**config.mk**
```make
export PLATFORM = asap7
export DESIGN_NAME = ram_bist_ctrl
export DESIGN_NICKNAME = d
export VERILOG_FILES = /design/src/rtl/ram_bist_pkg.sv /design/src/rtl/ram_bist_addr_gen.sv /design/src/rtl/ram_bist_ctrl.sv
export SDC_FILE = /design/constraint.sdc
export NUM_CORES = 1
export LEC_CHECK = 0
export BUFFER_PORTS_ARGS = -buffer_cell BUFx2_ASAP7_75t_R
export CORE_MARGIN = 1.2
export CORE_UTILIZATION = 35
export CORNER = TC
export DETAILED_ROUTE_END_ITERATION = 7
export HOLD_SLACK_MARGIN = 12.0
export PLACE_DENSITY = 0.65
export SLEW_MARGIN = 25
export SYNTH_ARGS = -nofsm -noshare
export SYNTH_HDL_FRONTEND = slang
export SYNTH_HIERARCHICAL = 1
export SYNTH_MINIMUM_KEEP_SIZE = 0
export SYNTH_SLANG_ARGS = --single-unit
```
**constraint.sdc**
```tcl
# times in ps, capacitances in fF
create_clock -name clk -period 1120 [get_ports clk]
set_input_delay 168 -clock clk [delete_from_list [all_inputs] [get_ports clk]]
set_output_delay 168 -clock clk [all_outputs]
set_load 1 [all_outputs]
```
**src/rtl/ram_bist_pkg.sv**
```systemverilog
// Shared types for the March C- RAM BIST controller: FSM states, element
// codes and the per-element march table.
package ram_bist_pkg;

   typedef enum logic [2:0] {IDLE, RD, WAIT, CMP, WR, DONE, FAIL} state_t;
   typedef enum logic [2:0] {M0, M1, M2, M3, M4, M5} elem_t;

   typedef struct packed {
      logic down;     // sweep 127 -> 0
      logic rd_pol;   // expected read value: 0 = BG, 1 = ~BG
      logic wr_pol;   // written value: 0 = BG, 1 = ~BG
      logic has_rd;
      logic has_wr;
   } elem_cfg_t;

   localparam elem_t LAST_ELEM = M5;

   // Indexed by element code; entries 6 and 7 are unused padding.
   localparam elem_cfg_t ELEM_TAB [8] = '{
      '{1'b0, 1'b0, 1'b0, 1'b0, 1'b1},   // M0 up   (w0)
      '{1'b0, 1'b0, 1'b1, 1'b1, 1'b1},   // M1 up   (r0,w1)
      '{1'b0, 1'b1, 1'b0, 1'b1, 1'b1},   // M2 up   (r1,w0)
      '{1'b1, 1'b0, 1'b1, 1'b1, 1'b1},   // M3 down (r0,w1)
      '{1'b1, 1'b1, 1'b0, 1'b1, 1'b1},   // M4 down (r1,w0)
      '{1'b0, 1'b0, 1'b0, 1'b1, 1'b0},   // M5 up   (r0)
      '{1'b0, 1'b0, 1'b0, 1'b0, 1'b0},
      '{1'b0, 1'b0, 1'b0, 1'b0, 1'b0}
   };

endpackage

```
**src/rtl/ram_bist_addr_gen.sv**
```systemverilog
// Loadable up/down address counter for the march sweeps; last flags the
// terminal address of the current direction.
module ram_bist_addr_gen #(
   parameter int ADDR_W = 7
) (
   input  logic              clk,
   input  logic              rst_n,
   input  logic              load,
   input  logic              load_down,
   input  logic              step,
   input  logic              down,
   output logic [ADDR_W-1:0] addr,
   output logic              last
);

   always_ff @(posedge clk or negedge rst_n) begin
      if (!rst_n)
         addr <= '0;
      else if (load)
         addr <= load_down ? '1 : '0;
      else if (step)
         addr <= down ? addr - ADDR_W'(1) : addr + ADDR_W'(1);
   end

   assign last = down ? (addr == '0) : (addr == '1);

endmodule

```
**src/rtl/ram_bist_ctrl.sv**
```systemverilog
// March C- BIST controller and RAM access arbiter: functional port passes
// through while idle, BIST registers own the RAM while busy.
module ram_bist_ctrl
   import ram_bist_pkg::*;
#(
   parameter int                ADDR_W = 7,
   parameter int                DATA_W = 16,
   parameter int                RD_LAT = 1,
   parameter logic [DATA_W-1:0] BG     = '0
) (
   input  logic              clk,
   input  logic              rst_n,
   input  logic              bist_start,
   output logic              bist_busy,
   output logic              bist_done,
   output logic              bist_pass,
   output logic [ADDR_W-1:0] fail_addr,
   output logic [2:0]        fail_elem,
   output logic [DATA_W-1:0] fail_data,
   input  logic [ADDR_W-1:0] func_a,
   input  logic [DATA_W-1:0] func_din,
   input  logic              func_wr,
   input  logic              func_oe,
   input  logic              func_test_mode,
   output logic [DATA_W-1:0] func_dout,
   output logic [ADDR_W-1:0] ram_a,
   output logic [DATA_W-1:0] ram_din,
   output logic              ram_wr,
   output logic              ram_oe,
   output logic              ram_test_mode,
   input  logic [DATA_W-1:0] ram_dout
);

   state_t            state;
   elem_t             elem;
   logic [1:0]        wait_cnt;
   logic              oe_r, wr_r;
   logic [DATA_W-1:0] din_r;
   logic [ADDR_W-1:0] addr;
   logic              last;

   logic              start_ok, mismatch, adv, seq_end;
   logic              ag_load, ag_load_down, ag_step;
   logic [2:0]        nxt_idx;
   logic [DATA_W-1:0] rd_exp;

   function automatic logic [DATA_W-1:0] word(input logic pol);
      return pol ? ~BG : BG;
   endfunction

   always_comb begin
      start_ok     = bist_start && (state == IDLE || state == DONE || state == FAIL);
      rd_exp       = word(ELEM_TAB[elem].rd_pol);
      mismatch     = (state == CMP) && ELEM_TAB[elem].has_rd && (ram_dout != rd_exp);
      adv          = (state == WR) ||
                     (state == CMP && !ELEM_TAB[elem].has_wr && !mismatch);
      seq_end      = adv && last && (elem == LAST_ELEM);
      nxt_idx      = last ? 3'(elem) + 3'd1 : 3'(elem);
      ag_load      = start_ok || (adv && last && !seq_end);
      ag_load_down = start_ok ? 1'b0 : ELEM_TAB[nxt_idx].down;
      ag_step      = adv && !last;
   end

   ram_bist_addr_gen #(.ADDR_W(ADDR_W)) u_addr_gen (
      .clk       (clk),
      .rst_n     (rst_n),
      .load      (ag_load),
      .load_down (ag_load_down),
      .step      (ag_step),
      .down      (ELEM_TAB[elem].down),
      .addr      (addr),
      .last      (last)
   );

   always_ff @(posedge clk or negedge rst_n) begin
      if (!rst_n) begin
         state     <= IDLE;
         elem      <= M0;
         wait_cnt  <= '0;
         oe_r      <= 1'b0;
         wr_r      <= 1'b0;
         din_r     <= '0;
         bist_busy <= 1'b0;
         bist_done <= 1'b0;
         bist_pass <= 1'b0;
         fail_addr <= '0;
         fail_elem <= '0;
         fail_data <= '0;
      end else if (start_ok) begin
         bist_busy <= 1'b1;
         bist_done <= 1'b0;
         bist_pass <= 1'b0;
         fail_addr <= '0;
         fail_elem <= '0;
         fail_data <= '0;
         elem      <= M0;
         state     <= WR;
         oe_r      <= 1'b0;
         wr_r      <= 1'b1;
         din_r     <= word(ELEM_TAB[M0].wr_pol);
      end else if (adv) begin
         // Address finished: step, move to the next element, or complete.
         wr_r <= 1'b0;
         elem <= elem_t'(nxt_idx);
         if (seq_end) begin
            state     <= DONE;
            oe_r      <= 1'b0;
            bist_busy <= 1'b0;
            bist_done <= 1'b1;
            bist_pass <= 1'b1;
         end else if (ELEM_TAB[nxt_idx].has_rd) begin
            state <= RD;
            oe_r  <= 1'b1;
         end else begin
            state <= WR;
            oe_r  <= 1'b0;
            wr_r  <= 1'b1;
            din_r <= word(ELEM_TAB[nxt_idx].wr_pol);
         end
      end else begin
         case (state)
            RD: begin
               if (RD_LAT > 1) begin
                  state    <= WAIT;
                  wait_cnt <= 2'(RD_LAT - 2);
               end else begin
                  state <= CMP;
               end
            end
            WAIT: begin
               if (wait_cnt == '0) state <= CMP;
               else                wait_cnt <= wait_cnt - 2'd1;
            end
            CMP: begin
               if (mismatch) begin
                  // First failure stops the run; the pending write is dropped.
                  state     <= FAIL;
                  oe_r      <= 1'b0;
                  bist_busy <= 1'b0;
                  bist_done <= 1'b1;
                  bist_pass <= 1'b0;
                  fail_addr <= addr;
                  fail_elem <= elem;
                  fail_data <= ram_dout;
               end else begin
                  state <= WR;
                  oe_r  <= 1'b0;
                  wr_r  <= 1'b1;
                  din_r <= word(ELEM_TAB[elem].wr_pol);
               end
            end
            default: ;
         endcase
      end
   end

   assign ram_a         = bist_busy ? addr  : func_a;
   assign ram_din       = bist_busy ? din_r : func_din;
   assign ram_wr        = bist_busy ? wr_r  : func_wr;
   assign ram_oe        = bist_busy ? oe_r  : func_oe;
   assign ram_test_mode = bist_busy ? 1'b0  : func_test_mode;
   assign func_dout     = ram_dout;

endmodule

```
# Yosys cells after proc, flatten, opt, wreduce, memory -nomap -nowiden
# Memory sizes are Yosys's and may differ from the RTL's.
# Index checks and enable logic that the tools add are counted.
# Widths: inputs -> output; s select.
# totals
register_bits,62
mem_bits_ro,80
word_cells,143
output_inout_bits,71
inputBits,45
mem_count,2
# memory_table
memory,depth,width,read_ports,rd_ports_with_merged_regs,wr,line_no,source
(no name shown),8,5,1,0,0,ram_bist_ctrl.sv:149,din_r <= word(ELEM_TAB[elem].wr_pol);
(no name shown),8,5,1,0,0,ram_bist_ctrl.sv:118,din_r <= word(ELEM_TAB[nxt_idx].wr_pol);
# op_classes
reduce_logical,33
n_addsub,4
n_lt_le_gt_ge,2
n_bitwise,5
eq_ne,15
mux,69
# op_table
operator,count
$mux 16,14
$mux 7,9
$mux 3,12
$mux 1,28
$mux 5,4
$ne 16x16->1,1
$eq 3x3->1 const B,4
$logic_and 1x1->1,9
$pmux 3 s3,1
$ge 4x4->1 const B,2
$not 3->4,2
$reduce_and 4->1,2
$reduce_bool 2->1,4
$add 7x1->7 const B,1
$eq 7x7->1 const B,1
$logic_not 7->1,1
$sub 7x1->7 const B,1
$eq 3x2->1 const B,2
$ne 3x2->1 const B,2
$ne 3x3->1 const B,2
$reduce_and 3->1,2
$reduce_bool 3->1,2
$reduce_bool 5->1,1
$logic_not 1->1,4
11 further kinds,17

# Depth between registers and ports, before layout
# Gate-level depths: netlist of run 1.
# depth
word_depth,16
ltp_mapped,16
depth_no_buf,12

# Modules after synthesis
# The synthesis of run 1 kept the hierarchy.
# modules_own_cells
mod,n_inst,seq_area_each_um2,cells_each,area_per_inst_um2
ram_bist_ctrl,1,15.163,284,37.325
ram_bist_addr_gen,1,2.654,71,8.981

# Worst setup path after synthesis of run 1
# OpenSTA, ideal clock, no wires.
# synth_timing
kind,reg-to-reg
from,register elem[2]
to,register u_addr_gen.addr[6]
arrival_time_ps,512.0
setup_slack_ps,599.4
required_ps,1111.4
n_path_buf,4
setup_ps,8.6
path_stages_with_launch,17
period_less_slack_ps,520.6
path_cell_list,DFFASRHQNx1 -> BUFx2 -> INVx1 -> AND3x1 -> AO21x1 -> BUFx3 -> AND4x2 -> AND4x1 -> AO21x1 -> OA211x2 -> BUFx6f -> AO32x1 -> BUFx3 -> INVx1 -> AND2x2 -> OA211x2 -> AO221x2
# synth_between
word_cells_on_any_way,34
classes_between,add/sub: 1; eq/ne: 2; mux: 12; bitwise: 2; reduce/logical: 15; memory: 2
# synth_rtl
element,line_no,source
start: declaration,ram_bist_ctrl.sv:35,elem_t elem;
start signal: assignment,ram_bist_ctrl.sv:104,elem <= elem_t'(nxt_idx);
$not 3->4 (not written as such) *,ram_bist_ctrl.sv:70,".down (ELEM_TAB[elem].down),"
$mem_v2 8x5 *,-,
$mux 5 * (2 in series),-,
$mux 1 *,ram_bist_addr_gen.sv:25,assign last = down ? (addr == '0) : (addr == '1);
via last,ram_bist_ctrl.sv:40,logic last;
$logic_and 1x1->1 *,"ram_bist_ctrl.sv:57, ram_bist_ctrl.sv:59",
$logic_and 1x1->1,ram_bist_ctrl.sv:57,seq_end = adv && last && (elem == LAST_ELEM);
$logic_not 1->1,ram_bist_ctrl.sv:59,ag_load = start_ok || (adv && last && !seq_end);
$logic_and 1x1->1 *,ram_bist_ctrl.sv:59,
$logic_or 1x1->1 *,ram_bist_ctrl.sv:59,
via ag_load,ram_bist_ctrl.sv:43,"logic ag_load, ag_load_down, ag_step;"
$mux 7 or $reduce_bool 2->1 (tied branches),-,
end signal: assignment,ram_bist_addr_gen.sv:20,addr <= load_down ? '1 : '0;
end signal: assignment,ram_bist_addr_gen.sv:22,addr <= down ? addr - ADDR_W'(1) : addr + ADDR_W'(1);
end: declaration,ram_bist_addr_gen.sv:12,"output logic [ADDR_W-1:0] addr,"
# The timed path passes the listed nets; every way through them passes the cells marked *. The select of a mux whose other input is x is not followed.
# A chain may end at the register's enable or synchronous reset.

# Final worst setup path of run 1
# layout_timing
from,input ram_dout[3]
to,register u_addr_gen.addr[6]
# layout_between
elab_chain_len,11
word_cells_on_any_way,13
classes_between,eq/ne: 1; mux: 1; reduce/logical: 11
# layout_rtl
element,line_no,source
start: declaration,ram_bist_ctrl.sv:31,input logic [DATA_W-1:0] ram_dout
$ne 16x16->1 *,ram_bist_ctrl.sv:54,mismatch = (state == CMP) && ELEM_TAB[elem].has_rd && (ram_dout != rd_exp);
$logic_and 1x1->1 *,ram_bist_ctrl.sv:54,
$logic_not 1->1 *,ram_bist_ctrl.sv:56,(state == CMP && !ELEM_TAB[elem].has_wr && !mismatch);
$logic_and 1x1->1 *,ram_bist_ctrl.sv:56,
$logic_or 1x1->1 *,ram_bist_ctrl.sv:55,adv = (state == WR) ||
$logic_and 1x1->1 *,"ram_bist_ctrl.sv:57, ram_bist_ctrl.sv:59",
$logic_and 1x1->1,ram_bist_ctrl.sv:57,
$logic_not 1->1,ram_bist_ctrl.sv:59,
$logic_and 1x1->1 *,ram_bist_ctrl.sv:59,
$logic_or 1x1->1 *,ram_bist_ctrl.sv:59,
via ag_load,ram_bist_ctrl.sv:43,
$mux 7 or $reduce_bool 2->1 (tied branches),-,
# The timed path passes the listed nets; every way through them passes the cells marked *.

==> results of run 1 <==
-- sequential cells by signal (all words and copies together) (netlist names), 2 cells and up --
signal and count:
state 3, fail_addr 7, u_addr_gen/addr 7, fail_data 16, fail_elem 3, wait_cnt 2, elem 3
-- kinds of logic after synthesis --
| group | Yosys count |
|---|---|
| AND/OR/NAND/NOR | 107 |
| AO/OA/AOI/OAI | 97 |
| buffers and inverters | 94 |
| flip-flops | 47 |
| XOR/XNOR | 6 |
| adder cells (fa/ha/maj) | 2 |
| other | 2 |
-- worst reg2reg max path, delay by kind of cell, from the launching register on --
kind / cells / stage delay, ps
flip-flops: 1 / 106
AND/OR/NAND/NOR: 4 / 143
buffers and inverters: 2 / 79
AO/OA/AOI/OAI: 6 / 256
-- layout make-up --
cell class / count / share of cell area (%)
tap: 84 / 4.36
timing repair buffer: 117 / 15.4
tie: 47 / 3.66
sequential: 47 / 31.7
multi-input combinational: 212 / 39.7
clock inverter: 2 / 0.260
clock buffer: 6 / 1.04
inverter: 49 / 3.82
-- cell usage in the layout (no fill, tap or decap), types with 2 or more instances in the layout --
cell           n
OR3x1         30
DFFASRHQNx1   47
OR4x1          6
INVx3          2
OAI21x1        8
AND3x1         8
OR2x2          7
NAND2x1       11
OR4x2          2
OAI22x1        2
OA21x2         8
AND2x2        15
XNOR2x1        2
AND4x2         3
XNOR2x2        2
AOI21x1        3
BUFx2        116
BUFx4          5
AO32x1         3
AND4x1         4
AND5x1         2
NAND3x1        4
BUFx6f         2
NOR3x1         2
AO21x1        34
NOR2x1        12
INVx1         49
XOR2x2         2
TIEHIx1       47
OA211x2       31
-- power groups by stage --
stage	sequential, uW	clock (uW)	combinational (uW)
floorplan	38.9	0	60.0
global placement	44.8	0	58.3
detailed placement	44.9	0	58.7
CTS	43.8	26.3	59.0
global route	44.2	27.8	65.2
finish	43.8	25.7	61.6
-- layer usage --
metal,vias to the layer above,wire length [um],share of wire [%]
M7,-,0,0
M6,0,0,0
M5,0,54,5.1
M4,72,104,9.8
M3,283,507,48
M2,2022,397,37
M1,1397,-,-
-- per-stage QoR --
step	worst slack [ps]	power, uW	hold slack [ps]	instance area [um2]	cells
6_report	526	131	58.8	56.2	564
5_1_grt	515	137	61.9	56.2	564
4_1_cts	533	129	59.7	55.9	562
3_5_place_dp	471	104	60.6	55.1	554
3_3_place_gp	475	103	59.2	55.1	554
2_1_floorplan	599	98.9	57.7	48.3	400
-- worst max-delay path by stage --
stage                      startpoint  cells past startpoint  slack [ps]                  to
after CTS                 ram_dout[3]                     10         533  u_addr_gen/addr[6]
after floorplan               elem[2]                     16         599  u_addr_gen/addr[6]
final                     ram_dout[3]                     10         526  u_addr_gen/addr[6]
after detailed placement  ram_dout[3]                     10         471  u_addr_gen/addr[6]
after global routing          elem[2]                     12         515  u_addr_gen/addr[6]
after global placement    ram_dout[3]                     10         475  u_addr_gen/addr[6]
==> results.yml, run 1 <==
status:
  outcome: "finished, final reports clean"
synthesis:
  synth.area.top_cells: "DFFASRHQNx1 (38%), OA211x2 (7.8%), AO21x1 (6.4%)"
  synth-main-ff-cell: "DFFASRHQNx1"
  synth_compound_area_share_pct: 23.3
  syn_avg_cell_area_um2: 0.130
  yosysWarnings: 33
  synth_adder_area_share_pct: 0.724
  yosysMostFrequentCell: "INVx1"
  synthTopCellsByCount: "INVx1 (49), DFFASRHQNx1 (47), AO21x1 (34)"
  async_flop_share_pct: 100
  ys_ff_latch: 47
  synth-simple-area-share_pct: 22.0
  synth_cells: 355
  synth_top_cell_area_share_pct: 38.5
  yosysSeqAreaShare_pct: 38.5
  syn_area_um2: 46.3
  yosysTopAreaCell: "DFFASRHQNx1"
  synth_comb_area_leader: "compound AO/OA/AOI/OAI gates"
  synth.distinct_cells: 41
  synthXorXnorAreaFrac_pct: 2.14
floorplanning:
  floorplan.initialDensity_pct: 35.7
  core_area_um2: 130
  die_area_um2: 193
  io-pin-count: 116
  die_w_um: 13.9
  dieHeight_um: 13.9
  rows: 42
power:
  p_int_uw: 73.5
  p_per_area_nw_per_um2: 2340
  pwr-share-comb_pct: 47.0
  clkPwrFrac_pct: 19.6
  power_leakage_uw: 0.0477
  vdd_drop_max_mv: 0.622
  p_sw_uw: 57.6
  p_seq_share_pct: 33.4
  switching_share_pct: 43.9
global_route:
  grt_max_degree: 48
  m4_usage_pct: 2.29
  grt_remaining_overflow: 0
  grt_first_pass_wirelength_um: 1690
  gr-usage-m2_pct: 15.2
  grt-busiest-layer: "M2"
  use_m3_pct: 12.6
  track_usage_pct: 6.62
  grt_pass1_vias: 3382
clock_network:
  cts_sinks: 47
  cts_buffer_depth: 2
  ctsHoldBuffers: 0
  clock_latency_ps: 58
  cts_resized: 0
  cts.clk_slew.worst_paths_ps: 26
  htreeDepth: 2
  cts_made_buffers: 5
  cts_root_buffer: "BUFx4"
  post-cts-setup-buffers: 0
  cts_tree: "done"
detailed_routing:
  drt.antenna.violating_nets: 0
  vias: 3774
  wl_per_cell_um: 1.89
  dr.pass1.iters: 4
  drt-initial-drc-count: 84
  viasPerCell: 6.69
  drc_errors: 0
  totalWireLength_um: 1060
sta:
  rsz0062_at_grt: "no"
  fin_tns_setup_ps: 0
  tightest_slew_ps: 215
  slew_viol_final: 0
  fin_crit_sh_pct: 53.0
  hold_viol: 0
  slew_headroom_pct: 32.8
  skew_ps: 3.72
  max_freq_mhz: 1680
  finalSetupViolCount: 0
  period_needed_ps: 594
layout:
  fillCellCount: 669
  fin_util_pct: 43.3
  multi_input_area_um2: 22.3
  syn_to_final_growth_pct: 21.3
  final-seq-area_um2: 17.8
  n_antenna_cell: 0
  layout-drive-gt1-share_pct: 41.9
  fin_nets: 525
critical_path:
  reg2reg_to: "u_addr_gen/addr[6]"
  worstPathMaxFanout: 31
  cp.buffers_inverters: 2
  critPathTopFamily: "compound AO/OA/AOI/OAI gates"
  slowest_delay_ps: 98
  cp-start-kind: "input pin"
  crit_path_frequent_cell: "OA211x2"
  slowest_stage: "OAI21x1"
  path_cells: "BUFx2 -> OR4x1 -> OR5x1 -> OAI21x1 -> OA211x2 -> AO32x1 -> INVx1 -> AND2x2 -> OA211x2 -> AO221x2"
  setup.worst_path.class: "input pin to flip-flop"
  r2r_cells: 12
  rr_startpoint: "elem[2]"
  required_ps: 1172
  reg2reg_slack_ps: 531
  end_kind: "flip-flop"
  arrival_ps: 646
placed_design:
  place_congestion: 0.557
  dp_hpwl_um: 805
  portBuffers: 115
min_path:
  hold_start: "wait_cnt[1]"
  holdPathEnd: "wait_cnt[1]"
  hold_class: "flip-flop to flip-flop"
  min_path_cells: 1
run:
  cap_violations: 0
Power figures use the tool's default switching activity.
==> run 2: changes to the inputs <==
--- a/config.mk
+++ b/config.mk
@@ -11,7 +11,7 @@
 export CORNER = TC
 export DETAILED_ROUTE_END_ITERATION = 7
 export HOLD_SLACK_MARGIN = 12.0
-export PLACE_DENSITY = 0.65
+export PLACE_DENSITY = 0.68
 export SLEW_MARGIN = 25
 export SYNTH_ARGS = -nofsm -noshare
 export SYNTH_HDL_FRONTEND = slang
==> constraint.sdc (replaced) <==
# times in ps, capacitances in fF
create_clock -name clk -period 485 [get_ports clk]
set_input_delay 72.75 -clock clk [delete_from_list [all_inputs] [get_ports clk]]
set_output_delay 72.75 -clock clk [all_outputs]
set_load 1 [all_outputs]
==> run 2 against run 1 <==
Critical path depth up 2. Clock power rose to 2.7 times the previous value. Hold slack worse by 14 ps. Sequential power up 130%. Setup slack worse by 470 ps. Combinational power up 130%. Power up 140%. Core utilization up 0.61 points. Sequential share of layout area down 0.44 points.
==> results.yml, run 2 (synthesis gave the netlist of run 1 again) <==
layout:
  multi_input_area_um2: 22.3
  fin_nets: 533
  largest_register_ffs: 16
  largest-register: "fail_data"
  fillCellCount: 669
  layout-drive-gt1-share_pct: 43.2
  final-seq-area_um2: 17.8
  n_antenna_cell: 0
  reg_top3: "fail_data x16, fail_addr x7, u_addr_gen/addr x7"
  final_cell_area_um2: 56.9
  layout_commonest_cell: "BUFx2"
  final_cell_mix: "BUFx2 (115), INVx1 (47), DFFASRHQNx1 (47), TIEHIx1 (47), AO21x1 (34)"
  syn_to_final_growth_pct: 23.0
  fin_util_pct: 43.9
  fin_cells: 572
global_route:
  grt_remaining_overflow: 0
  grt_max_degree: 48
  track_usage_pct: 6.65
  grt_first_pass_wirelength_um: 1670
  grt_pass1_vias: 3387
critical_path:
  setup.worst_path.class: "flip-flop to flip-flop"
  end_kind: "flip-flop"
  path_cells: "INVx2 -> AND3x1 -> AO21x1 -> AND4x2 -> AND4x1 -> AO21x1 -> OA211x2 -> AO32x1 -> INVx3 -> AND2x2 -> OA211x2 -> AO221x2"
  worstPathMaxFanout: 8
  slowest_delay_ps: 68
  r2r_cells: 12
  reg2reg_to: "u_addr_gen/addr[6]"
  slowest_stage: "DFFASRHQNx1"
  cp-startpoint: "elem[2]"
  required_ps: 540
  reg2reg_slack_ps: 60
  cp-start-kind: "flip-flop"
  rr_startpoint: "elem[2]"
  arrival_ps: 480
  timing.critical_path.to: "u_addr_gen/addr[6]"
detailed_routing:
  drt-initial-drc-count: 92
  wl_per_cell_um: 1.90
  drc_errors: 0
  vias: 3797
  totalWireLength_um: 1090
  viasPerCell: 6.64
  dr.pass1.iters: 4
  drt.antenna.violating_nets: 0
sta:
  tightest_slew_ps: 217
  slew_viol_final: 0
  setup_slack_ps: 59.7
  skew_ps: 4.32
  rsz0062_at_grt: "no"
  fin_tns_setup_ps: 0
  hold_viol: 0
  finalSetupViolCount: 0
  slew_headroom_pct: 32.2
  period_needed_ps: 425
  fin_crit_sh_pct: 87.7
  max_freq_mhz: 2350
clock_network:
  cts_resized: 0
  post-cts-setup-buffers: 0
  cts_buffer_depth: 2
  cts_made_buffers: 5
  cts_sinks: 47
  ctsHoldBuffers: 0
  cts_root_buffer: "BUFx4"
  cts.clk_slew.worst_paths_ps: 28
  htreeDepth: 2
  cts_tree: "done"
  clock_latency_ps: 59
floorplanning:
  die_w_um: 13.9
  dieHeight_um: 13.9
  floorplan.initialDensity_pct: 35.7
  rows: 42
  core_area_um2: 130
  io-pin-count: 116
  die_area_um2: 193
power:
  p_per_area_nw_per_um2: 5450
  power_leakage_uw: 0.0495
  vdd_drop_max_mv: 1.60
placed_design:
  portBuffers: 115
  place_congestion: 0.567
  post-place-ws_ps: 65.5
  post-place-cells: 564
  placed_cell_area_um2: 56.1
  dp_hpwl_um: 848
run:
  cap_violations: 0
min_path:
  hold_class: "input pin to asynchronous set/reset pin"
status:
  outcome: "finished, final reports clean"
==> run 2: changes by cell type in the layout (fill, tap and decap cells not counted) <==
cell and change:
BUFx2 -1, INVx5 +1, BUFx3 +10, BUFx10 +1, BUFx6f -2, INVx1 -2, INVx2 +1
==> run 2: power breakdown <==
group	internal (uW)	total, uW	switching, uW
logic	62.3	140	78.1
clock network	29.6	68.5	38.9
registers	82.8	102	18.7
==> run 2: final cells by class <==
type                            count  area share (%)
Multi-Input combinational cell    212            39.1
Sequential cell                    47            31.3
Timing Repair Buffer              125            16.3
Tap cell                           84            4.30
Inverter                           49            3.84
Tie cell                           47            3.61
Clock buffer                        6            1.25
Clock inverter                      2           0.307
==> run 2: worst min path at each step <==
stage,slack [ps],end,startpoint,cells past startpoint
2_1_floorplan,52,bist_busy,rst_n,0
3_3_place_gp,59,wait_cnt[1],wait_cnt[1],1
3_5_place_dp,62,wait_cnt[1],wait_cnt[1],1
4_1_cts,46,state[2],bist_start,3
5_1_grt,46,state[2],bist_start,3
6_report,45,fail_addr[5],rst_n,1
==> run 2: through the flow <==
step | hold slack, ps | total power, uW
floorplan | 51.6 | 231
global placement | 59.3 | 243
detailed placement | 61.7 | 244
CTS | 45.9 | 312
global route | 46.1 | 323
finish | 44.6 | 310
==> run 2: worst max-delay path, delay by kind of cell, from the launching register on <==
kind | cells | cell delay (ps)
AOI/OAI and AO/OA | 6 | 206
and+or+nand+nor | 4 | 117
DFF | 1 | 68
buffers and inverters | 2 | 30
==> run 2: layer usage <==
metal	vias to the layer above	wire length [um]	track usage (%)
M3	276	512	12.7
M2	2038	404	15.4
M4	70	112	2.15
M7	-	0	0
M1	1413	-	-
M5	0	58	2.35
M6	0	0	0
==> run 3: changes to the inputs <==
--- a/config.mk
+++ b/config.mk
@@ -15,6 +15,4 @@
 export SLEW_MARGIN = 25
 export SYNTH_ARGS = -nofsm -noshare
 export SYNTH_HDL_FRONTEND = slang
-export SYNTH_HIERARCHICAL = 1
-export SYNTH_MINIMUM_KEEP_SIZE = 0
 export SYNTH_SLANG_ARGS = --single-unit
==> run 3 against run 2 <==
Global-route usage up 0.078 points. Cell area down 3.4%. Cell count down 4.2%. Core utilization up 2.1 points. Count of clock-buffer cells in the layout up 1. Wire length down 4.1%. Via count down 7.0%. Synthesized cell count down 7.9%. Sequential cell count unchanged.
==> results.yml, run 3 <==
power:
  pwr-share-comb_pct: 58.4
  vdd_drop_max_mv: 2.72
  p_per_area_nw_per_um2: 9710
  p_sw_uw: 234
  p_int_uw: 300
  clkPwrFrac_pct: 13.3
  power_leakage_uw: 0.0444
  switching_share_pct: 43.8
  p_seq_share_pct: 28.3
critical_path:
  setup.worst_path.class: "flip-flop to flip-flop"
  arrival_ps: 472
  worstPathMaxFanout: 8
  required_ps: 524
  end_kind: "flip-flop"
  cp-start-kind: "flip-flop"
layout:
  final_cell_mix: "BUFx2 (115), DFFASRHQNx1 (47), TIEHIx1 (47), INVx1 (46), AO21x1 (37)"
  reg_top3: "fail_data x16, fail_addr x7, u_addr_gen.addr x7"
  largest-register: "fail_data"
  n_antenna_cell: 0
  layout_commonest_cell: "BUFx2"
  final_cell_area_um2: 55.0
  fin_cells: 548
  fin_nets: 514
  syn_to_final_growth_pct: 26.5
  layout-drive-gt1-share_pct: 40.8
  largest_register_ffs: 16
floorplanning:
  die_area_um2: 183
  io-pin-count: 116
  rows: 40
  core_area_um2: 120
  die_w_um: 13.5
  floorplan.initialDensity_pct: 36.4
  dieHeight_um: 13.5
synthesis:
  async_flop_share_pct: 100
  yosysMostFrequentCell: "DFFASRHQNx1"
  synth_comb_area_leader: "compound AO/OA/AOI/OAI gates"
  yosysSeqAreaShare_pct: 41.0
  synth.area.top_cells: "DFFASRHQNx1 (41%), AO21x1 (7.6%), OA211x2 (6.7%)"
  synthTopCellsByCount: "DFFASRHQNx1 (47), INVx1 (46), AO21x1 (38)"
  synth_top_cell_area_share_pct: 41.0
  yosysWarnings: 1
  synth-simple-area-share_pct: 20.4
  synth-main-ff-cell: "DFFASRHQNx1"
  synth_adder_area_share_pct: 0.939
  synthXorXnorAreaFrac_pct: 2.21
  syn_area_um2: 43.5
  synth_compound_area_share_pct: 24.1
  yosysTopAreaCell: "DFFASRHQNx1"
  synth_cells: 327
  synth.distinct_cells: 38
  ys_ff_latch: 47
  syn_avg_cell_area_um2: 0.133
clock_network:
  cts_root_buffer: "BUFx4"
  cts_made_buffers: 5
  htreeDepth: 2
  cts_buffer_depth: 2
  post-cts-setup-buffers: 0
  cts_tree: "done"
  cts.clk_slew.worst_paths_ps: 28
  cts_resized: 0
  ctsHoldBuffers: 0
  cts_sinks: 47
  clock_latency_ps: 58
sta:
  skew_ps: 3.81
  fin_tns_setup_ps: 0
  finalSetupViolCount: 0
  slew_viol_final: 0
  max_freq_mhz: 2310
  rsz0062_at_grt: "no"
  fin_crit_sh_pct: 89.3
  period_needed_ps: 433
  slew_headroom_pct: 32.7
  tightest_slew_ps: 215
  hold_viol: 0
placed_design:
  post-place-cells: 540
  place_congestion: 0.603
  portBuffers: 115
  placed_cell_area_um2: 54.1
  dp_hpwl_um: 815
detailed_routing:
  vias: 3531
  wl_per_cell_um: 1.90
  drc_errors: 0
  wl_m4_um: 110
  viasPerCell: 6.44
  m3_length_um: 491
  drt-initial-drc-count: 72
  dr.pass1.iters: 4
  wl_m2_um: 371
  totalWireLength_um: 1040
  drt.antenna.violating_nets: 0
min_path:
  hold_class: "input pin to flip-flop"
global_route:
  grt_max_degree: 48
  grt_first_pass_wirelength_um: 1640
  grt_remaining_overflow: 0
  track_usage_pct: 6.73
  grt_pass1_vias: 3332
status:
  outcome: "finished, final reports clean"
run:
  cap_violations: 0
-- run 3: changes by cell type after synthesis, moves of 5 or more --
cell	change
NAND2x1	+20
OA21x2	-5
OR2x2	-5
OA211x2	-6
BUFx6f	-5
AOI22x1	+8
OR3x1	-23
-- run 3: final cells by class --
cell class,count,area (um2)
Sequential cell,47,17.8
Timing Repair Buffer,119,8.79
Clock inverter,1,0.0875
Multi-Input combinational cell,197,20.7
Tap cell,80,2.33
Tie cell,47,2.06
Clock buffer,7,0.860
Fill cell,620,64.5
Inverter,50,2.35
-- run 3: cell families (layout without fill, tap and decap cells) --
| logic type | Yosys count | in the layout |
|---|---|---|
| xor gates and xnor gates | 6 | 6 |
| DFF | 47 | 47 |
| other | 1 | 47 |
| buffers and inverters | 82 | 177 |
| and+or+nand+nor | 95 | 95 |
| adders and majority gates | 2 | 2 |
| AOI/OAI and AO/OA | 94 | 94 |
-- run 3: worst max-delay path, cell delays in order (launching register included) --
cell and delay, ps:
DFFASRHQNx1 98, INVx5 16, OR3x2 45, NAND2x2 21
INVx4 14, FAx1 27, INVx1 27, FAx1 32
INVx1 21, OR3x1 32, OA21x2 25, XNOR2x2 29
NAND2x1 10, AOI22x1 15
-- run 3: power by group through the flow --
stage          clock [uW]  combinational [uW]  sequential, uW
2_1_floorplan           0                 243             146
3_3_place_gp            0                 311             153
5_1_grt              76.0                 329             153
6_report             71.2                 312             151
4_1_cts              72.4                 313             151
3_5_place_dp            0                 312             154
-- run 3: layer usage --
metal  vias to the layer above  share of wire, %  GRT usage (%)
M7                           -                 0              0
M6                           0                 0              0
M5                           0               6.6           2.34
M4                          74                11           2.03
M3                         261                47           13.1
M2                        1871                36           15.5
M1                        1325                 -              -
-- run 3: stage by stage --
stage / setup WS (ps) / power [uW] / hold slack (ps) / utilization, %
finish: 52.0 / 534 / 47.1 / 46.0
global route: 40.9 / 558 / 45.0 / 46.0
CTS: 56.2 / 537 / 46.2 / 46.0
detailed placement: 56.7 / 466 / 58.3 / 45.2
global placement: 67.3 / 464 / 58.3 / 45.2
floorplan: 84.4 / 389 / 51.6 / -
-- run 3: worst paths after layout --
kind	endpoint	slack (ps)	from	depth (start not counted)
worst max-delay path	u_addr_gen.addr[5]	52	elem[1]	13
worst min-delay path	fail_data[13]	47	ram_dout[13]	2
worst max register to register	u_addr_gen.addr[5]	52	elem[1]	13
worst min register to register	oe_r	57	oe_r	1
max in group asynchronous	fail_data[11]	389	rst_n	1
min in group asynchronous	state[1]	49	rst_n	1
